[src/rtl/load_store_unit.sv]
// ============================================================================
// Module   : load_store_unit
// Purpose  : RV32I load/store unit driving a req/gnt/rvalid data bus, with
//            byte-lane steering, load extension, bus timeout and PC stall.
//            Optional macro LSU_MISALIGN_TRAP_EN traps misaligned accesses.
// Revision : 1.0 - initial release
// ============================================================================
`default_nettype none

module load_store_unit #(
    parameter int ADDR_W   = 32,
    parameter int MAX_WAIT = 16
) (
    input  logic              clk,
    input  logic              rst_n,
    input  logic              memread,
    input  logic              memwrite,
    input  logic [1:0]        memsize,
    input  logic              mem_signed_load,
    input  logic [ADDR_W-1:0] addr,
    input  logic [31:0]       wdata,
    output logic              stall,
    output logic [31:0]       rdata,
    output logic              done,
    output logic              err,
    output logic              bus_req,
    output logic              bus_we,
    output logic [ADDR_W-1:0] bus_addr,
    output logic [3:0]        bus_be,
    output logic [31:0]       bus_wdata,
    input  logic              bus_gnt,
    input  logic              bus_rvalid,
    input  logic [31:0]       bus_rdata
);

    localparam int CNT_W = (MAX_WAIT > 0) ? $clog2(MAX_WAIT + 1) : 1;
    localparam logic [CNT_W-1:0] c_cnt_last = (MAX_WAIT > 0) ? CNT_W'(MAX_WAIT - 1) : '0;

    typedef enum logic [1:0] {
        S_IDLE = 2'd0,
        S_REQ  = 2'd1,
        S_WAIT = 2'd2,
        S_DONE = 2'd3
    } state_t;

    state_t           r_state;
    logic [1:0]       r_size;
    logic             r_signed;
    logic [1:0]       r_off;
    logic [CNT_W-1:0] r_cnt;

    logic             w_access;
    logic             w_misalign;
    logic             w_timeout;
    logic [3:0]       w_be;
    logic [31:0]      w_wdata;
    logic [7:0]       w_byte;
    logic [15:0]      w_half;
    logic [31:0]      w_load;

    assign w_access  = memread | memwrite;
    assign w_timeout = (MAX_WAIT > 0) && (r_cnt == c_cnt_last);
    assign stall     = ((r_state == S_IDLE) && w_access) ||
                       (r_state == S_REQ) || (r_state == S_WAIT);

`ifdef LSU_MISALIGN_TRAP_EN
    assign w_misalign = ((memsize == 2'b01) && addr[0]) ||
                        (memsize[1] && (addr[1:0] != 2'b00));
`else
    assign w_misalign = 1'b0;
`endif

    // Store lane steering: enables follow the size, data replicated across lanes
    always_comb begin
        w_be    = 4'b1111;
        w_wdata = wdata;
        case (memsize)
            2'b00: begin
                w_be    = 4'b0001 << addr[1:0];
                w_wdata = {4{wdata[7:0]}};
            end
            2'b01: begin
                w_be    = addr[1] ? 4'b1100 : 4'b0011;
                w_wdata = {2{wdata[15:0]}};
            end
            default: begin
                w_be    = 4'b1111;
                w_wdata = wdata;
            end
        endcase
    end

    always_comb begin
        w_byte = bus_rdata[7:0];
        case (r_off)
            2'd0:    w_byte = bus_rdata[7:0];
            2'd1:    w_byte = bus_rdata[15:8];
            2'd2:    w_byte = bus_rdata[23:16];
            default: w_byte = bus_rdata[31:24];
        endcase
        w_half = r_off[1] ? bus_rdata[31:16] : bus_rdata[15:0];
        case (r_size)
            2'b00:   w_load = {{24{r_signed & w_byte[7]}}, w_byte};
            2'b01:   w_load = {{16{r_signed & w_half[15]}}, w_half};
            default: w_load = bus_rdata;
        endcase
    end

    always_ff @(posedge clk) begin
        if (!rst_n) begin
            r_state   <= S_IDLE;
            r_size    <= 2'b00;
            r_signed  <= 1'b0;
            r_off     <= 2'b00;
            r_cnt     <= '0;
            bus_req   <= 1'b0;
            bus_we    <= 1'b0;
            bus_addr  <= '0;
            bus_be    <= 4'b0000;
            bus_wdata <= 32'd0;
            rdata     <= 32'd0;
            done      <= 1'b0;
            err       <= 1'b0;
        end else begin
            done <= 1'b0;
            case (r_state)
                S_IDLE: begin
                    if (w_access) begin
                        r_size    <= memsize;
                        r_signed  <= mem_signed_load;
                        r_off     <= addr[1:0];
                        r_cnt     <= '0;
                        bus_we    <= memwrite & ~memread;
                        bus_addr  <= {addr[ADDR_W-1:2], 2'b00};
                        bus_be    <= w_be;
                        bus_wdata <= w_wdata;
                        if (w_misalign) begin
                            r_state <= S_DONE;
                            done    <= 1'b1;
                            err     <= 1'b1;
                            rdata   <= 32'd0;
                        end else begin
                            r_state <= S_REQ;
                            bus_req <= 1'b1;
                            err     <= 1'b0;
                        end
                    end
                end
                S_REQ: begin
                    r_cnt <= r_cnt + 1'b1;
                    if (bus_gnt) begin
                        bus_req <= 1'b0;
                        if (bus_we) begin
                            r_state <= S_DONE;
                            done    <= 1'b1;
                        end else begin
                            r_state <= S_WAIT;
                        end
                    end else if (w_timeout) begin
                        bus_req <= 1'b0;
                        r_state <= S_DONE;
                        done    <= 1'b1;
                        err     <= 1'b1;
                        rdata   <= 32'd0;
                    end
                end
                S_WAIT: begin
                    r_cnt <= r_cnt + 1'b1;
                    if (bus_rvalid) begin
                        rdata   <= w_load;
                        r_state <= S_DONE;
                        done    <= 1'b1;
                    end else if (w_timeout) begin
                        r_state <= S_DONE;
                        done    <= 1'b1;
                        err     <= 1'b1;
                        rdata   <= 32'd0;
                    end
                end
                // The instruction retires on this edge; its controls are not re-sampled
                S_DONE: begin
                    r_state <= S_IDLE;
                end
                default: begin
                    r_state <= S_IDLE;
                end
            endcase
        end
    end

endmodule

`default_nettype wire

[config.mk]
export PLATFORM = asap7
export DESIGN_NAME = load_store_unit
export DESIGN_NICKNAME = d
export VERILOG_FILES = /design/src/rtl/load_store_unit.sv
export SDC_FILE = /design/constraint.sdc
export NUM_CORES = 1
export LEC_CHECK = 0
export BUFFER_PORTS_ARGS = -buffer_cell BUFx4_ASAP7_75t_R
export CORE_ASPECT_RATIO = 0.75
export CORE_MARGIN = 1
export CORE_UTILIZATION = 35
export CORNER = BC
export CTS_CLUSTER_DIAMETER = 30
export DETAILED_ROUTE_END_ITERATION = 8
export PLACE_DENSITY = 0.67
export SLEW_MARGIN = 20
export SYNTH_ARGS = -nofsm -noshare
export SYNTH_HDL_FRONTEND = slang
export SYNTH_SLANG_ARGS = --single-unit
[constraint.sdc]
# times in ps, capacitances in fF
create_clock -name clk -period 220 [get_ports clk]
set_clock_uncertainty 15 [all_clocks]
set_input_delay 22 -clock clk [delete_from_list [all_inputs] [get_ports clk]]
set_output_delay 22 -clock clk [all_outputs]
set_load 5 [all_outputs]
==> flow_summary.yaml, run 1 <==
outcome:
  outcome: "complete, but fails checks"
  violations: "negative setup slack"
route:
  viasPerCell: 6.364
  vias: 7369
  wire_per_inst_um: 1.963
  final_antenna_net_count: 0
  wl_m3_um: 929
  drt_iter0_markers: 177
  top_layer: "M5"
  m4_length_um: 392
  dr.pass1.iters: 4
  drc: 0
  wl_um: 2273
  wl_m2_um: 875
clock_network:
  path_clk_slew_ps: 10
  cts_tree: "built"
  cts_made_buffers: 17
  root_buffer: "BUFx4"
  clock_latency_ps: 61
  clockBufferDepth: 2
  clock_sinks: 114
  htree_levels: 4
job:
  max-cap-violations: 0
placed_design:
  pre_cts_ws_ps: 8.730
  hpwl_um: 1529
  gp_congestion: 0.5653
  port_buffers: 207
sta:
  hold_violations: 0
  final.setup.tns_ps: -5.713
  tightest_slew_ps: 78.96
  rsz0062_at_grt: "true"
  min_period_ps: 225.7
  fin_ws_ps: -5.713
  relSlewSlack_pct: 75.32
  finalCritPeriodShare_pct: 102.6
  fmax_mhz: 4430
  maxSlewViolCount: 0
  finalSetupViolCount: 1
logic_synthesis:
  syn-instance-count: 614
  ys_seq_elements: 114
  avgSynthCellArea_um2: 0.1267
  ys_warn_count: 1
  synth_area_um2: 77.77
  synth_cell_types: 33
  synth_ff_type: "DFFHQNx1"
  yosysSeqAreaShare_pct: 42.74
  async_flop_share_pct: 0
floorplanning:
  start_util_pct: 35.69
  dieWidth_um: 19.21
  rows: 47
  die_y_um: 14.91
  num_io_pins: 210
  core_um2: 217.9
  dieArea_um2: 286.4
power_and_ir_drop:
  ir_worst_vdd_uv: 6657
  finalPower_mw: 2.667
  leakagePower_nw: 80.44
  power.density_nw_per_um2: 21730
cells_and_area:
  nets: 1157
  fillCellCount: 1019
  num_antenna_cells: 0
  fin_util_pct: 56.33
  area_delta_synth_final_pct: 57.84
  drive_above_1_share_pct: 65.23
worst_setup_path:
  worstSetupPathType: "flip-flop to primary output"
  cp_data_required_time_ps: 183
  r2r_cells: 7
  start_kind: "flip-flop"
  endpoint_kind: "primary output"
  cp.arrival_ps: 189
  cp_max_fo: 3
hold_path:
  whs_path_depth: 4
  hold_class: "input pin to flip-flop"
global_routing:
  grt_pass1_wl_um: 3427
  grt_max_degree: 64
  gr-total-overflow: 0
  grtUsageTotal_pct: 9.392
  grt_pass1_vias: 6873
cell families (layout without fill, tap and decap cells):
logic type                after synthesis  in the layout  synth area share [%]
xor gates and xnor gates                1              1                0.2062
DFF                                   114            114                 42.74
other                                   1              2               0.05624
buffers and inverters                 174            622                 12.07
and+or+nand+nor                       124            125                 14.40
AOI/OAI and AO/OA                     200            200                 30.52
cells in the final DEF (no fill, tap or decap), types with 10 or more instances in the layout:
| cell type | netlist | final |
|---|---|---|
| AND2x2 | 24 | 23 |
| AO21x1 | 42 | 42 |
| AO221x1 | 15 | 15 |
| AO221x2 | 16 | 16 |
| AO32x1 | 13 | 12 |
| BUFx10 | 0 | 16 |
| BUFx2 | 38 | 223 |
| BUFx3 | 3 | 31 |
| BUFx4 | 0 | 207 |
| DFFHQNx1 | 114 | 112 |
| INVx1 | 126 | 124 |
| NAND2x1 | 15 | 15 |
| NOR2x1 | 10 | 10 |
| OA211x2 | 77 | 77 |
| OA21x2 | 18 | 18 |
| OR2x2 | 50 | 50 |
| OR3x1 | 11 | 11 |
per-stage QoR:
step / std cells / hold WS [ps] / instance area, um2
final: 1158 / 2.603 / 122.7
after global routing: 1158 / 0.5841 / 122.7
after floorplan: 615 / 15.56 / 77.81
after detailed placement: 896 / 28.38 / 100.5
after global placement: 896 / 28.03 / 100.5
after CTS: 1125 / -7.263 / 120.2
final cells by class:
class / instances / area, um2 / area share, %
clock buffer: 24 / 4.403 / 3.587
timing repair buffer: 463 / 40.65 / 33.12
tap: 94 / 2.741 / 2.233
clock inverter: 7 / 0.5686 / 0.4632
sequential: 114 / 33.27 / 27.11
tie: 2 / 0.08748 / 0.07127
inverter: 128 / 5.715 / 4.656
multi-input combinational: 326 / 35.31 / 28.77
cell usage after synthesis, types with 5 or more instances:
library cell    n  area [um2]
AND2x2         24       2.100
AND3x1          9      0.7873
AO21x1         42       3.674
AO221x1        15       2.187
AO221x2        16       2.566
AO32x1         13       1.516
AOI221x1        6       1.225
BUFx2          38       2.770
DFFHQNx1      114       33.24
INVx1         126       5.511
NAND2x1        15       1.312
NOR2x1         10      0.8748
OA211x2        77       8.981
OA21x2         18       1.837
OAI22x1         5      0.7290
OR2x2          50       4.374
OR3x1          11      0.9623
critical path, cell delays in order, from the launching register on:
cell and delay, ps:
DFFHQNx2 43, BUFx3 17, XOR2x2 26, INVx2 8, AND2x4 15, INVx4 6, BUFx6f 13
what timing repair did:
| item | 4_1_cts | 5_1_grt |
|---|---|---|
| setup buffers | 10 | 0 |
| hold buffers | 188 | 32 |
| gates resized for setup | 10 | 3 |
| gates cloned | 0 | 1 |
| endpoints found under the setup margin | 1 | 26 |
| endpoints found under the hold margin | 109 | 31 |
| pin swaps | 2 | 3 |
flip-flops by register name, summed over array words and instances (netlist names):
signal and flops:
bus_wdata 32, rdata 32, bus_addr 30, r_cnt 5
bus_be 4, r_off 2, r_size 2, r_state 2
bus_req 1, bus_we 1, done 1, err 1
r_signed 1
layer usage:
layer / GRT usage [%] / vias to the layer above
M6: 0 / 0
M4: 6.877 / 90
M5: 2.824 / 0
M7: 0 / -
M1: - / 2961
M2: 21.53 / 3723
M3: 15.46 / 595
power breakdown:
part / internal, mW / switching, mW / total, mW
Clock: 0.568 / 0.344 / 0.911
Sequential: 0.890 / 0.0301 / 0.921
Combinational: 0.447 / 0.389 / 0.836
Total: 1.90 / 0.763 / 2.67
worst paths after layout:
check | from | end | slack, ps
max | r_state[0] | stall | -6
min | bus_rdata[0] | rdata[0] | 3
max reg2reg | r_state[0] | rdata[26] | 4
min reg2reg | rdata[12] | rdata[12] | 29
Note: power is estimated with default switching activity, not from simulation.
==> run 2: changes to the inputs <==
--- a/config.mk
+++ b/config.mk
@@ -14,2 +14,3 @@
 export DETAILED_ROUTE_END_ITERATION = 8
+export MAX_ROUTING_LAYER = M5
 export PLACE_DENSITY = 0.67
==> constraint.sdc (replaced) <==
# times in ps, capacitances in fF
create_clock -name clk -period 220 [get_ports clk]
set_clock_uncertainty 15 [all_clocks]
set_input_delay 44 -clock clk [delete_from_list [all_inputs] [get_ports clk]]
set_output_delay 44 -clock clk [all_outputs]
set_load 5 [all_outputs]
==> run 2 against run 1 <==
The flow still finishes with violations (negative setup slack). Register-to-register slack improved by 9.7 ps. Die area unchanged. Global-route usage increased by 1.8 points. Combinational power fell by 10%. Clock power is 24% higher. Non-clock buffer count is 199 lower. Worst setup slack lost 13 ps. Worst hold slack lost 0.18 ps. Utilization down 5.9 points. Sequential power about the same. Largest power group is now clock.
==> flow_summary.yaml, run 2 (synthesized netlist as in run 1, its figures left out) <==
outcome:
  outcome: "complete, but fails checks"
  violations: "negative setup slack"
clock_network:
  cts_made_buffers: 17
  cts_tree: "built"
  path_clk_slew_ps: 12
  clock_sinks: 114
  htree_levels: 4
  clockBufferDepth: 2
  clock_latency_ps: 62
  root_buffer: "BUFx4"
global_routing:
  grt_util_m4_pct: 6.643
  gr-total-overflow: 0
  grt_pass1_wl_um: 3095
  use_m2_pct: 20.94
  grt_max_degree: 46
  grtUsagem3_pct: 12.68
  grt_pass1_vias: 5902
  busiest_layer: "M2"
  grtUsageTotal_pct: 11.23
sta:
  finalSetupViolCount: 1
  hold_violations: 0
  min_period_ps: 239.0
  tightest_slew_ps: 70.13
  maxSlewViolCount: 0
  fmax_mhz: 4185
  rsz0062_at_grt: "true"
  hold-worst-slack_ps: 2.422
  relSlewSlack_pct: 78.08
  fin_ws_ps: -18.97
  finalCritPeriodShare_pct: 108.6
worst_setup_path:
  slowest_delay_ps: 46
  cpMaxStageDelayCell: "DFFHQNx1"
  endpoint_kind: "primary output"
  crit_buf_inv: 3
  crit_family: "flip-flops"
  worstSetupPathType: "flip-flop to primary output"
  r2r_slack_ps: 14
  cp.arrival_ps: 180
  start_kind: "flip-flop"
  r2r-end: "bus_wdata[1]"
  cp_data_required_time_ps: 161
  cp_max_fo: 4
  reg2reg_from: "r_state[0]"
  critical_path.startpoint: "r_state[0]"
  r2r_cells: 7
  path_depth: 5
  crit_end: "stall"
  worstPathCellList: "XOR2x2, INVx2, AND2x4, INVx4, BUFx6f"
placed_design:
  dp_cells: 903
  dpl_cell_area_um2: 101.1
  port_buffers: 207
  gp_congestion: 0.6288
  hpwl_um: 1578
cells_and_area:
  seqCellArea_um2: 33.26
  finalInstanceArea_um2: 109.8
  fillCellCount: 1098
  drive_above_1_share_pct: 56.99
  final_common_cell: "BUFx4"
  final_cells: 959
  nets: 957
  multi_input_comb_area_um2: 35.15
  area_delta_synth_final_pct: 41.24
  final_cell_mix: "BUFx4, INVx1, DFFHQNx1"
  num_antenna_cells: 0
  fin_util_pct: 50.41
  top_regs: "bus_wdata: 32 flops, rdata: 32 flops, bus_addr: 30 flops"
floorplanning:
  rows: 47
  core_um2: 217.9
  start_util_pct: 35.69
  dieWidth_um: 19.21
  die_y_um: 14.91
  dieArea_um2: 286.4
  num_io_pins: 210
route:
  wire_per_inst_um: 2.140
  wl_m3_um: 746
  wl_m2_um: 874
  drt_iter0_markers: 143
  m4_length_um: 348
  drc: 0
  viasPerCell: 6.705
  vias: 6430
  dr.pass1.iters: 4
  wl_um: 2052
  final_antenna_net_count: 0
job:
  max-cap-violations: 0
power_and_ir_drop:
  power.density_nw_per_um2: 25460
  finalPower_mw: 2.797
  ir_worst_vdd_uv: 7302
  leakagePower_nw: 72.95
hold_path:
  hold_class: "input pin to flip-flop"
run 2: cell count changes in the layout (fill, tap and decap cells not counted), sizes merged:
| cell | before | now |
|---|---|---|
| NOR2 | 12 | 11 |
| INV | 135 | 137 |
| CKINVDC | 0 | 2 |
| BUF | 487 | 285 |
run 2: repair_timing:
item	CTS	global route
setup buffers	5	0
endpoints found under the hold margin	19	1
pin swaps	2	0
gates resized for setup	8	0
setup endpoints to repair	1	1
hold buffers	18	1
run 2: area by class of cell:
cell class                 count  area share (%)
tie                            2         0.07964
sequential                   114           30.28
timing repair buffer         264           23.83
multi-input combinational    325           32.00
tap                           94           2.495
clock inverter                11           1.460
clock buffer                  21           4.659
inverter                     128           5.203
run 2: how the worst min path moves through the flow:
stage | from | to | slack (ps) | cells past startpoint
after floorplan | r_cnt[4] | r_cnt[4] | 30 | 2
after global placement | rdata[7] | rdata[7] | 28 | 2
after detailed placement | rdata[9] | rdata[9] | 28 | 2
after CTS | rst_n | r_cnt[1] | 2 | 4
after global routing | bus_rdata[26] | rdata[26] | 0.3 | 3
final | rst_n | r_cnt[1] | 2 | 4
run 2: through the flow:
step / TNS [ps] / worst slack [ps]
floorplan: 0 / 6.916
global placement: 0 / 12.58
detailed placement: 0 / 12.06
CTS: -20.31 / -20.31
global route: -26.01 / -26.01
finish: -18.97 / -18.97
run 2: report_power, final:
part	internal [mW]	total [mW]	leakage (nW)	switching, mW
logic	0.385	0.749	48.5	0.364
clock network	0.711	1.13	6.00	0.419
registers	0.889	0.918	18.5	0.0293
run 2: routing by layer:
layer / up-vias / part of all wire [%]
M1: 2561 / -
M2: 3299 / 43
M3: 478 / 36
M4: 92 / 17
M5: 0 / 4.0
M6: 0 / 0
M7: - / 0
run 2: tightest hold or removal path, delay by kind of cell:
family	cells	cell delay, ps
AOI/OAI and AO/OA	1	6
buffers and inverters	3	39
==> run 3: changes to the inputs <==
- BUFFER_PORTS_ARGS: -buffer_cell BUFx4_ASAP7_75t_R -> -buffer_cell BUFx2_ASAP7_75t_R
- SETUP_SLACK_MARGIN: default -> 40.0
==> run 3 against run 2 <==
The flow still finishes with violations (negative setup slack). Via count grew 8.1%. Power grew 3.9%. Wire length grew 8.5%. Critical path depth is the same. Worst hold slack lost 0.51 ps. Clock power is essentially flat. Utilization grew 2.5 points. Sequential share of layout area shrank 1.4 points. Global-route usage grew 0.97 points. Die area is the same.
==> flow_summary.yaml, run 3 (synthesized netlist as in run 1, its figures left out) <==
worst_setup_path:
  cpMaxStageDelayCell: "DFFHQNx2"
  start_kind: "flip-flop"
  crit_buf_inv: 3
  crit_family: "flip-flops"
  slowest_delay_ps: 46
  worstSetupPathType: "flip-flop to primary output"
  cp_max_fo: 3
  cp_data_required_time_ps: 161
  worstPathCellList: "XOR2x2, INVx2, AND2x4, INVx3, BUFx6f"
  cp.arrival_ps: 181
  endpoint_kind: "primary output"
sta:
  fmax_mhz: 4161
  finalSetupViolCount: 1
  final.setup.tns_ps: -20.33
  hold_violations: 0
  min_period_ps: 240.3
  maxSlewViolCount: 0
  finalCritPeriodShare_pct: 109.2
  fin_ws_ps: -20.33
  rsz0062_at_grt: "true"
  hold-worst-slack_ps: 1.909
  relSlewSlack_pct: 80.40
  tightest_slew_ps: 62.73
power_and_ir_drop:
  leakagePower_nw: 79.43
  ir_worst_vdd_uv: 7662
  power.density_nw_per_um2: 25220
  finalPower_mw: 2.906
cells_and_area:
  final_common_cell: "BUFx3"
  num_antenna_cells: 0
  area_delta_synth_final_pct: 48.16
  top_regs: "bus_wdata: 32 flops, rdata: 32 flops, bus_addr: 30 flops"
  drive_above_1_share_pct: 62.11
  nets: 1043
  fin_util_pct: 52.88
  final_cell_mix: "BUFx3, BUFx2, INVx1"
floorplanning:
  num_io_pins: 210
  die_y_um: 14.91
  dieWidth_um: 19.21
  core_um2: 217.9
  start_util_pct: 35.69
  rows: 47
  dieArea_um2: 286.4
route:
  drt_iter0_markers: 231
  dr.pass1.iters: 4
  vias: 6954
  wl_um: 2226
  viasPerCell: 6.661
  final_antenna_net_count: 0
  wire_per_inst_um: 2.132
  drc: 0
outcome:
  outcome: "complete, but fails checks"
  violations: "negative setup slack"
clock_network:
  path_clk_slew_ps: 11
  clock_sinks: 114
  htree_levels: 4
  cts_tree: "built"
  clock_latency_ps: 61
  clockBufferDepth: 2
  root_buffer: "BUFx4"
  cts_made_buffers: 17
global_routing:
  grt_max_degree: 63
  grt_pass1_vias: 6443
  gr-total-overflow: 0
  grtUsageTotal_pct: 12.20
  grt_pass1_wl_um: 3380
hold_path:
  hold_class: "input pin to flip-flop"
placed_design:
  gp_congestion: 0.6129
  hpwl_um: 1564
  port_buffers: 207
job:
  max-cap-violations: 0
==> run 3: where the power goes <==
group	total [mW]	internal (mW)	switching, mW	leakage, nW
combinational	0.851	0.447	0.404	54.9
clock	1.14	0.790	0.346	6.04
sequential	0.918	0.891	0.0277	18.5
total	2.91	2.13	0.778	79.4
==> run 3: final timing paths <==
check	startpoint	endpoint	slack, ps	depth (start not counted)
worst max-delay path	r_state[0]	stall	-20	5
worst min-delay path	bus_rdata[3]	rdata[3]	2	4
worst max register to register	r_state[0]	rdata[16]	6	7
worst min register to register	rdata[14]	rdata[14]	29	2
==> run 3: worst min-delay path: stages <==
cell,delay [ps]
BUFx2,11
INVx1,6
AOI221x1,12
OA21x2,17
==> run 3: timing repair <==
item                                    4_1_cts  5_1_grt
setup buffers                                42       12
gates resized for setup                     155       20
pin swaps                                    31       22
gates cloned                                 10        0
endpoints found under the hold margin        27        0
hold buffers                                 43        0
endpoints found under the setup margin      198      204
==> run 3: routing by layer <==
metal | wire [um] | part of all wire (%) | vias to the layer above | track usage (%)
M2 | 869 | 39 | 3517 | 22.40
M7 | 0 | 0 | - | -
M6 | 0 | 0 | 0 | -
M1 | - | - | 2735 | -
M5 | 119 | 5.3 | 0 | 3.665
M3 | 906 | 41 | 563 | 15.58
M4 | 331 | 15 | 139 | 4.841
==> run 3: per-stage QoR <==
step | worst slack (ps) | std cells | cell area (um2)
floorplan | 9.286 | 615 | 78.12
global placement | 7.033 | 906 | 95.81
detailed placement | 3.175 | 906 | 95.81
CTS | -22.18 | 1032 | 113.0
global route | -26.95 | 1044 | 115.2
finish | -20.33 | 1044 | 115.2
==> run 3: area by class of cell <==
type | instances | area [um2]
inverter | 128 | 5.759
clock inverter | 3 | 0.2187
clock buffer | 28 | 6.109
tap | 94 | 2.741
fill | 1116 | 102.7
sequential | 114 | 33.27
tie | 2 | 0.08748
multi-input combinational | 326 | 35.82
timing repair buffer | 349 | 31.22
